**src/rtl/alu_pkg.sv**
```systemverilog
// Shared opcode and flag definitions for the pipelined ALU (alu_core, alu_pipe).
package alu_pkg;

    typedef enum logic [2:0] {
        OP_ADD = 3'd0,
        OP_SUB = 3'd1,
        OP_AND = 3'd2,
        OP_OR  = 3'd3,
        OP_XOR = 3'd4,
        OP_SLL = 3'd5,
        OP_SRA = 3'd6,
        OP_ACC = 3'd7
    } op_e;

    // Bit positions inside the 4-bit {N, V, C, Z} flag vector
    localparam int FLAG_Z = 0;
    localparam int FLAG_C = 1;
    localparam int FLAG_V = 2;
    localparam int FLAG_N = 3;

endpackage

```
**src/rtl/alu_core.sv**
```systemverilog
// Combinational ALU datapath: result and {N,V,C,Z} from operands, opcode and accumulator.
// Signed saturation of ADD/SUB/ACC is enabled by defining ALU_SAT_EN.
module alu_core
    import alu_pkg::*;
#(
    parameter int WIDTH = 8
) (
    input  logic [WIDTH-1:0] a,
    input  logic [WIDTH-1:0] b,
    input  op_e              op,
    input  logic [WIDTH-1:0] acc,
    output logic [WIDTH-1:0] result,
    output logic [3:0]       flags
);

    localparam int SHW = $clog2(WIDTH);

    localparam logic [WIDTH-1:0] SAT_MAX = {1'b0, {(WIDTH-1){1'b1}}};
    localparam logic [WIDTH-1:0] SAT_MIN = {1'b1, {(WIDTH-1){1'b0}}};

    logic [WIDTH-1:0] x_op;
    logic [WIDTH-1:0] y_op;
    logic [WIDTH:0]   sum;
    logic [WIDTH:0]   diff;
    logic [SHW-1:0]   shamt;
    logic [WIDTH-1:0] raw;
    logic             carry;
    logic             ovf;

    // ACC reuses the adder with the accumulator as the first operand
    assign x_op  = (op == OP_ACC) ? acc : a;
    assign y_op  = (op == OP_ACC) ? a   : b;
    assign sum   = {1'b0, x_op} + {1'b0, y_op};
    assign diff  = {1'b0, a} - {1'b0, b};
    assign shamt = b[SHW-1:0];

    always_comb begin
        raw   = '0;
        carry = 1'b0;
        ovf   = 1'b0;
        case (op)
            OP_ADD, OP_ACC: begin
                raw   = sum[WIDTH-1:0];
                carry = sum[WIDTH];
                ovf   = (x_op[WIDTH-1] == y_op[WIDTH-1]) && (sum[WIDTH-1] != x_op[WIDTH-1]);
            end
            OP_SUB: begin
                raw   = diff[WIDTH-1:0];
                carry = diff[WIDTH];
                ovf   = (a[WIDTH-1] != b[WIDTH-1]) && (diff[WIDTH-1] != a[WIDTH-1]);
            end
            OP_AND:  raw = a & b;
            OP_OR:   raw = a | b;
            OP_XOR:  raw = a ^ b;
            OP_SLL:  raw = a << shamt;
            OP_SRA:  raw = $unsigned($signed(a) >>> shamt);
            default: raw = '0;
        endcase
    end

    // Overflow direction always follows the sign of the first operand
`ifdef ALU_SAT_EN
    assign result = ovf ? (x_op[WIDTH-1] ? SAT_MIN : SAT_MAX) : raw;
`else
    assign result = raw;
`endif

    always_comb begin
        flags         = '0;
        flags[FLAG_N] = result[WIDTH-1];
        flags[FLAG_V] = ovf;
        flags[FLAG_C] = carry;
        flags[FLAG_Z] = (result == '0);
    end

endmodule

```
**src/rtl/alu_pipe.sv**
```systemverilog
// Two-stage valid/ready pipelined ALU with running accumulator and status flags.
// Define ALU_SAT_EN for signed saturation of ADD/SUB/ACC (implemented in alu_core).
module alu_pipe
    import alu_pkg::*;
#(
    parameter int WIDTH = 8
) (
    input  logic             clk,
    input  logic             rst_n,
    input  logic             in_valid,
    output logic             in_ready,
    input  logic [WIDTH-1:0] a,
    input  logic [WIDTH-1:0] b,
    input  logic [2:0]       op,
    input  logic             acc_clr,
    output logic             out_valid,
    input  logic             out_ready,
    output logic [WIDTH-1:0] result,
    output logic [3:0]       flags,
    output logic [WIDTH-1:0] acc
);

    logic             s1_valid;
    logic [WIDTH-1:0] s1_a;
    logic [WIDTH-1:0] s1_b;
    op_e              s1_op;
    logic             s2_ready;
    logic             acc_beat;
    logic [WIDTH-1:0] acc_src;
    logic [WIDTH-1:0] core_result;
    logic [3:0]       core_flags;

    assign s2_ready = !out_valid || out_ready;
    assign in_ready = !s1_valid || s2_ready;
    assign acc_beat = s1_valid && s2_ready && (s1_op == OP_ACC);

    // A clear coinciding with an ACC beat makes that beat start from zero
    assign acc_src = acc_clr ? '0 : acc;

    alu_core #(
        .WIDTH (WIDTH)
    ) u_core (
        .a      (s1_a),
        .b      (s1_b),
        .op     (s1_op),
        .acc    (acc_src),
        .result (core_result),
        .flags  (core_flags)
    );

    always_ff @(posedge clk or negedge rst_n) begin
        if (!rst_n) begin
            s1_valid <= 1'b0;
            s1_a     <= '0;
            s1_b     <= '0;
            s1_op    <= OP_ADD;
        end else if (in_ready) begin
            s1_valid <= in_valid;
            if (in_valid) begin
                s1_a  <= a;
                s1_b  <= b;
                s1_op <= op_e'(op);
            end
        end
    end

    // Output register holds while the consumer stalls
    always_ff @(posedge clk or negedge rst_n) begin
        if (!rst_n) begin
            out_valid <= 1'b0;
            result    <= '0;
            flags     <= '0;
        end else if (s2_ready) begin
            out_valid <= s1_valid;
            if (s1_valid) begin
                result <= core_result;
                flags  <= core_flags;
            end
        end
    end

    always_ff @(posedge clk or negedge rst_n) begin
        if (!rst_n) begin
            acc <= '0;
        end else if (acc_beat) begin
            acc <= core_result;
        end else if (acc_clr) begin
            acc <= '0;
        end
    end

endmodule

```
**config.mk**
```make
export PLATFORM = ihp-sg13g2
export DESIGN_NAME = alu_pipe
export DESIGN_NICKNAME = d
export VERILOG_FILES = /design/src/rtl/alu_pkg.sv /design/src/rtl/alu_core.sv /design/src/rtl/alu_pipe.sv
export SDC_FILE = /design/constraint.sdc
export NUM_CORES = 1
export LEC_CHECK = 0
export ABC_CLOCK_PERIOD_IN_PS = 1700
export BUFFER_PORTS_ARGS = -buffer_cell sg13g2_buf_2
export CORE_MARGIN = 20
export CORE_UTILIZATION = 52
export CTS_BUF_LIST = sg13g2_buf_16
export DETAILED_ROUTE_END_ITERATION = 16
export GPL_ROUTABILITY_DRIVEN = 0
export PLACE_DENSITY = 0.75
export SLEW_MARGIN = 20
export SYNTH_ARGS = -nofsm -noshare
export SYNTH_HDL_FRONTEND = slang
export SYNTH_SLANG_ARGS = --single-unit
```
**constraint.sdc**
```tcl
create_clock -name clk -period 1.7 [get_ports clk]
set_input_delay 0.34 -clock clk [delete_from_list [all_inputs] [get_ports clk]]
set_output_delay 0.34 -clock clk [all_outputs]
set_load 0.02 [all_outputs]
```
==> flow_summary.ini, run 1 <==
[yosys]
syn_inst = 487
ys_seq_elements = 40
yosysSeqAreaShare_pct = 29.6
ys_warn_count = 1
avgSynthCellArea_sq_um = 13.6
syn_area_sq_um = 6620
synth.distinct_cells = 35
synthFlopType = dfrbpq_1
synth_nets = 511

[routing]
drc = 0
ant_nets = 0
wl_per_cell_um = 25.3
dr.pass1.iters = 5
totalWireLength_um = 16300
avgViaCountPerCell = 6.53
vias = 4190
dr.first_iter.drc_count = 377

[die]
nWellTaps = 0
dieArea_sq_um = 23300
core_sq_um = 12300
num_rows = 29
die_width_um = 153
io_pins = 46
die_h_um = 153
initial_core_util_pct = 53.7

[clocking]
clk_latency_ps = 160
cts.sinks = 40
clk_transition_reported_paths_ps = 20
h-tree-depth = 3
cts_root_buf = buf_16
cts_buffer_depth = 2
cts_inserted_buffers = 9
cts_tree = built
ctsHoldBuffers = 0

[sta]
timing.fmax_mhz = 545
finalHoldViolCount = 0
setup_viol = 4
slew_headroom_pct = 88.8
worst_slew_pin_slew_ps = 282
drv_fanout = 0
rsz0062_at_grt = yes
drv_slew = 0
finalCritPeriodShare_pct = 108
finClkSkew_ps = 5.55
fin_ws_ps = -134
min_period_ps = 1830

[worst_setup_path]
cp.required_ps = 1730
end_kind = register
critPathLaunchType = register
critical_path_arrival_ps = 1870
cpMostUsedCell = nand4_1
critical_path.cell_chain = buf_8, buf_8, mux2_1, mux4_1, nand2_1, nand4_1, nor2_1, nand4_1, nor4_2, nand4_1, o21ai_1
cp-startpoint = s1_b[0]
crit_type = reg2reg
slowest_stage = mux4_1
r2r-start = s1_b[0]
ff2ff_path_depth = 11
cp_max_fo = 6
critPathMaxStageDelay_ps = 210

[placement]
portBuffers = 45
postPlaceCellArea_sq_um = 7710
dp_hpwl_um = 12500
place_ws_ps = -159

[global_routing]
use_metal3_pct = 13.4
grt.total_usage_pct = 9.28
grtUsagemetal4_pct = 0.312
grt.overflow.total = 0
grt_pass1_vias = 3944
grt_pass1_wl_um = 25500
metal2_usage_pct = 24.8
top_usage_layer = Metal2
grt_max_degree = 9
antenna_found_initial = 0

[job]
cap_violations = 0

[cells_and_area]
multiInputGateArea_sq_um = 4210
final_common_cell = buf_1
design_area_sq_um = 8350
nFillCells = 603
antenna_cells = 0
regArea_sq_um = 1970
syn2layout_area_growth_pct = 26.2
mostFrequentLayoutCells = 113 x buf_1, 70 x buf_2, 53 x o21ai_1
layout.nets = 668
drive_gt1_share_pct = 17.6

[power]
p_per_area_nw_per_um2 = 534
p_leak_nw = 307
ir_drop_v = 0.00718

[worst_hold_path]
hold_path_class = reg2reg
min-delay-start = result[5]
hold_path_depth = 2

[run_status]
status = finished, violations left
violations = negative setup slack
==> sequential cells by signal, indices dropped and copies added, names as in the netlist <==
name and cells:
s1_valid 1, s1_a 8, acc 8, s1_b 8, out_valid 1, flags 3, result 8, s1_op 3
==> worst max-delay path: cells and delay by family (launching register included) <==
kind,cells,cell delay (ps)
AOI/OAI and AO/OA,1,100
buffers and inverters,2,170
DFF,1,190
muxes,2,380
and+or+nand+nor,6,860
==> final timing paths <==
kind                              to  slack, ps
setup / recovery            flags[0]       -130
hold / removal             result[5]        280
setup reg to reg            flags[0]       -130
hold reg to reg            result[5]        280
max in group asynchronous    s1_b[1]        800
min in group asynchronous    s1_b[5]        420
==> routing by layer <==
metal   share of wire (%)  wire [um]  vias up
Metal2                 51       8340     1894
Metal1                  -          -     2050
Metal5               0.17         28        -
Metal4                7.6       1240        6
Metal3                 41       6660      240
==> power breakdown <==
group,internal (W),switching (W)
Clock,0.000768,0.000333
Sequential,0.00150,0.0000898
Combinational,0.000808,0.000964
Total,0.00308,0.00139
==> cells in the mapped netlist, types with 4 or more instances <==
| cell type | n | area share, % |
|---|---|---|
| o21ai_1 | 53 | 7.3 |
| nand2_1 | 50 | 5.5 |
| mux2_1 | 48 | 13 |
| nor2_1 | 43 | 4.7 |
| dfrbpq_1 | 40 | 30 |
| buf_1 | 36 | 3.9 |
| a21oi_1 | 29 | 4.0 |
| inv_1 | 20 | 1.6 |
| nand3_1 | 20 | 2.7 |
| nand2b_1 | 19 | 2.6 |
| nor2b_1 | 13 | 1.8 |
| nor3_1 | 12 | 1.6 |
| xnor2_1 | 11 | 2.4 |
| a221oi_1 | 9 | 2.0 |
| nand4_1 | 9 | 1.5 |
| a22oi_1 | 8 | 1.3 |
| a21o_1 | 7 | 1.3 |
| buf_2 | 7 | 0.96 |
| and2_1 | 6 | 0.82 |
| nor4_1 | 6 | 0.99 |
| or2_1 | 6 | 0.82 |
| or4_1 | 5 | 1.1 |
| a21oi_2 | 4 | 0.88 |
| and3_1 | 4 | 0.77 |
| mux4_1 | 4 | 2.3 |
| nand3b_1 | 4 | 0.77 |
==> cells by family after synthesis <==
family / count (synthesis) / share of synthesized area [%]
DFF: 40 / 29.6
buffers and inverters: 67 / 7.71
xor gates and xnor gates: 13 / 2.85
muxes: 53 / 15.8
AOI/OAI and AO/OA: 110 / 16.8
and+or+nand+nor: 204 / 27.3
==> repair_timing <==
item                                   4_1_cts  5_1_grt
endpoints found under the hold margin        0        0
resized for setup                            7       20
setup endpoints to repair                    9       11
setup buffers                               12        7
pin swaps                                    9       14
==> through the flow <==
stage	utilization [%]	hold slack (ps)	total power (W)	setup TNS (ps)	cells
after detailed placement	62.6	277	0.00322	-859	620
after global routing	67.8	301	0.00467	-775	642
final	67.8	285	0.00446	-287	642
after floorplan	-	284	0.00267	0	487
after CTS	67.1	283	0.00440	-127	641
after global placement	62.6	273	0.00318	-281	620
==> layout make-up <==
cell class	instances	area share, %
clock buffers	9	4.89
inverters	20	1.30
multi-input cells	380	50.4
flip-flops and latches	40	23.5
repair buffers	193	19.9
No activity file was read; power rests on OpenSTA's default activity.
==> run 2, diff against run 1 <==
ABC_CLOCK_PERIOD_IN_PS = 2300   (was 1700)
PLACE_DENSITY = 0.72   (was 0.75)
clock period = 2.3 ns   (was 1.7 ns; I/O delays follow)
==> run 2 against run 1 <==
The run now ends clean. Sequential cell count unchanged. Clock power shrank 27%. Hold slack lost 1.4 ps. Combinational power fell by 40%. Via count shrank 11%. Final cell count down 15%. Setup slack better by 430 ps. Register-to-register slack improved by 430 ps.
==> flow_summary.ini, run 2 (same netlist as run 1, synthesis figures left out) <==
[sta]
drv_slew = 0
rsz0062_at_grt = no
finalHoldViolCount = 0
slew_headroom_pct = 86.6
fin_setup_tns_ps = 0
finClkSkew_ps = 5.06
finalCritPeriodShare_pct = 87.0
drv_fanout = 0
timing.hold.ws_ps = 284
setup_viol = 0
timing.fmax_mhz = 500
fin_ws_ps = 299
min_period_ps = 2000
worst_slew_pin_slew_ps = 337

[routing]
wl_per_cell_um = 26.8
drc = 0
ant_nets = 0
totalWireLength_um = 14600
vias = 3712
avgViaCountPerCell = 6.82
dr.pass1.iters = 4
dr.first_iter.drc_count = 272

[power]
ir_drop_v = 0.00464
p_per_area_nw_per_um2 = 413
p_leak_nw = 349
total_power_w = 0.00306

[worst_hold_path]
hold_path_class = reg2reg

[clocking]
postCtsSetupBuffers = 0
cts_tree = built
ctsHoldBuffers = 0
cts.sinks = 40
cts_resized = 0
cts_inserted_buffers = 9
cts_buffer_depth = 2
h-tree-depth = 3
cts_root_buf = buf_16
clk_transition_reported_paths_ps = 20
clk_latency_ps = 160

[cells_and_area]
layout.nets = 570
design_area_sq_um = 7410
final_common_cell = o21ai_1
mostFrequentLayoutCells = 53 x o21ai_1, 50 x nand2_1, 49 x buf_2
drive_gt1_share_pct = 12.5
syn2layout_area_growth_pct = 12.0
antenna_cells = 0

[worst_setup_path]
cp.required_ps = 2330
end_kind = register
critical_path_arrival_ps = 2030
critPathLaunchType = register
cp_max_fo = 8
crit_type = reg2reg

[die]
die_h_um = 153
nWellTaps = 0
die_width_um = 153
core_sq_um = 12300
initial_core_util_pct = 53.7
dieArea_sq_um = 23300
io_pins = 46
num_rows = 29

[global_routing]
grt_pass1_vias = 3680
antenna_found_initial = 0
grt.overflow.total = 0
grt.total_usage_pct = 8.56
grt_pass1_wl_um = 23500
grt_max_degree = 9

[run_status]
status = complete, no violations

[placement]
dp_hpwl_um = 11500
portBuffers = 45
postPlaceCellArea_sq_um = 7000
place_ws_ps = 304

[job]
cap_violations = 0
[run 2: cell types whose count changed in the layout (fill, tap and decap cells not counted), moves of 3 or more]
cell | before | now
buf_1 | 113 | 45
buf_2 | 70 | 49
buf_4 | 6 | 1
a21oi_1 | 26 | 29
a21oi_2 | 7 | 4
buf_8 | 3 | 0
dfrbpq_1 | 37 | 40
dfrbpq_2 | 3 | 0
[run 2: final timing paths]
path | slack, ps | from | to | cells after the start
worst min-delay path | 280 | flags[2] | flags[2] | 2
worst max-delay path | 300 | s1_b[0] | flags[0] | 11
min in group asynchronous | 540 | rst_n | out_valid | 1
worst max register to register | 300 | s1_b[0] | flags[0] | 11
max in group asynchronous | 1210 | rst_n | s1_b[0] | 3
worst min register to register | 280 | flags[2] | flags[2] | 2
[run 2: area by class of cell]
class	instances	area [sq um]
clock buffer	9	408
fill	682	4900
inverter	20	109
multi-input combinational	380	4150
sequential	40	1960
timing repair buffer	95	786
[run 2: critical path: stages (launching register included)]
cell and delay [ps]:
dfrbpq_1 240, buf_2 160, buf_1 130, mux2_1 200
mux4_1 210, nand2_1 50, nand4_1 170, nor2_1 130
nand4_1 140, nor4_1 180, nand4_1 160, o21ai_1 100
[run 2: where the power goes]
group          internal, W  total [W]  switching, W
registers          0.00111    0.00119     0.0000788
logic             0.000452    0.00107      0.000621
clock network     0.000568   0.000805      0.000237
[run 2: layer usage]
metal / GRT usage, % / vias to the layer above / routed length [um]
Metal1: - / 1862 / -
Metal2: 22.3 / 1720 / 7570
Metal3: 12.9 / 130 / 6200
Metal4: 0.214 / 0 / 797
Metal5: 0 / - / 0
[run 2: through the flow]
stage          cells  utilization [%]
6_report         544             60.2
5_1_grt          544             60.2
4_1_cts          544             60.2
3_5_place_dp     535             56.9
3_3_place_gp     535             56.9
2_1_floorplan    487                -
==> run 3, diff against run 2 <==
BUFFER_PORTS_ARGS = -buffer_cell sg13g2_buf_1   (was -buffer_cell sg13g2_buf_2)
CORE_UTILIZATION = 30   (was 52)
PLACE_DENSITY = unset   (was 0.72)
==> run 3 against run 2 <==
First-iteration DRC count decreased by 45%. Register-to-register slack about the same. Clock power is 0.7% lower. Fmax up 0.17%. Critical endpoint unchanged. Highest routed layer is now Metal5. Core utilization down 26 points.
==> flow_summary.ini, run 3 (same netlist as run 1, synthesis figures left out) <==
[worst_hold_path]
hold_path_depth = 2
hold_path_class = reg2reg
hold_end = result[4]
min-delay-start = result[4]

[clocking]
ctsHoldBuffers = 0
clk_transition_reported_paths_ps = 20
postCtsSetupBuffers = 0
cts_inserted_buffers = 9
h-tree-depth = 3
cts_buffer_depth = 2
clk_latency_ps = 170
cts.sinks = 40
cts_resized = 0
cts_root_buf = buf_16
cts_tree = built

[run_status]
status = complete, no violations

[sta]
fin_setup_tns_ps = 0
timing.fmax_mhz = 501
drv_slew = 0
finalCritPeriodShare_pct = 86.8
slew_headroom_pct = 84.6
drv_fanout = 0
worst_slew_pin_slew_ps = 387
min_period_ps = 2000
finalHoldViolCount = 0
setup_viol = 0
finClkSkew_ps = 7.59
rsz0062_at_grt = no

[die]
io_pins = 46
num_rows = 38
core_sq_um = 21300
die_h_um = 188
die_width_um = 188
dieArea_sq_um = 35500
initial_core_util_pct = 31.1
nWellTaps = 0

[routing]
totalWireLength_um = 15300
vias = 3628
drc = 0
avgViaCountPerCell = 6.67
dr.pass1.iters = 4
dr.first_iter.drc_count = 149
ant_nets = 0
wl_per_cell_um = 28.0

[worst_setup_path]
crit_buf_inv = 2
r2r-start = s1_b[0]
critical_path_arrival_ps = 2030
critPathMaxStageDelay_ps = 260
reg2reg_to = flags[0]
critPathLaunchType = register
cp.required_ps = 2340
crit_type = reg2reg
reg2reg_setup_slack_ps = 300
slowest_stage = dfrbpq_1
cpLargestDelayFamily = compound AO/OA/AOI/OAI gates
cp_max_fo = 8
end_kind = register
critical_path.cell_chain = buf_2, buf_1, nand3_1, a21oi_1, a22oi_1, o21ai_1, a21o_1, a21oi_1, nor4_1, nand4_1, o21ai_1
ff2ff_path_depth = 11

[cells_and_area]
syn2layout_area_growth_pct = 10.7
layout.nets = 570
antenna_cells = 0
multiInputGateArea_sq_um = 4150
regArea_sq_um = 1960
final_util_pct = 34.4
nFillCells = 1433
drive_gt1_share_pct = 4.41
final_common_cell = buf_1
mostFrequentLayoutCells = 89 x buf_1, 53 x o21ai_1, 50 x nand2_1

[placement]
portBuffers = 45
dp_hpwl_um = 12400

[power]
p_per_area_nw_per_um2 = 414
p_leak_nw = 903
ir_drop_v = 0.00504

[global_routing]
grt_pass1_wl_um = 23900
grt_pass1_vias = 3594
grt.total_usage_pct = 5.75
grt.overflow.total = 0
antenna_found_initial = 0
grt_max_degree = 9

[job]
cap_violations = 0
-- run 3: report_power, final --
part           total (W)  internal (W)  switching [W]
Clock           0.000799      0.000567       0.000231
Combinational    0.00105      0.000429       0.000625
Sequential       0.00118       0.00111      0.0000727
Total            0.00303       0.00210       0.000929
-- run 3: through the flow --
step	worst slack [ps]	instance area, sq um	total power [W]	hold slack (ps)	cells
after floorplan	510	6620	0.00197	284	487
after global placement	277	6910	0.00221	271	535
after detailed placement	204	6910	0.00223	276	535
after CTS	330	7320	0.00304	282	544
after global routing	120	7320	0.00319	298	544
final	303	7320	0.00303	279	544
-- run 3: worst min-delay path: cells and delay by family (launching register included) --
family,cells,cell delay [ps]
DFF,1,170
AOI/OAI and AO/OA,1,40
and+or+nand+nor,1,30
-- run 3: routing by layer --
| metal | track usage, % | up-vias | wire [um] |
|---|---|---|---|
| Metal5 | 0 | - | 17 |
| Metal3 | 9.61 | 112 | 7180 |
| Metal1 | - | 1850 | - |
| Metal2 | 13.8 | 1664 | 7460 |
| Metal4 | 0 | 2 | 593 |
-- run 3: area by class of cell --
class	count	share of cell area (%)
clock buffer	9	5.57
inverter	20	1.49
multi-input combinational	380	56.6
sequential	40	26.8
timing repair buffer	95	9.56
-- run 3: how the worst max path moves through the flow --
| stage | start | to | slack (ps) | cells past startpoint |
|---|---|---|---|---|
| after global placement | acc_clr | flags[1] | 280 | 10 |
| after global routing | s1_a[0] | flags[0] | 120 | 9 |
| after floorplan | acc_clr | flags[0] | 510 | 11 |
| after detailed placement | acc_clr | flags[1] | 200 | 10 |
| after CTS | s1_b[0] | flags[0] | 330 | 10 |
| final | s1_b[0] | flags[0] | 300 | 11 |
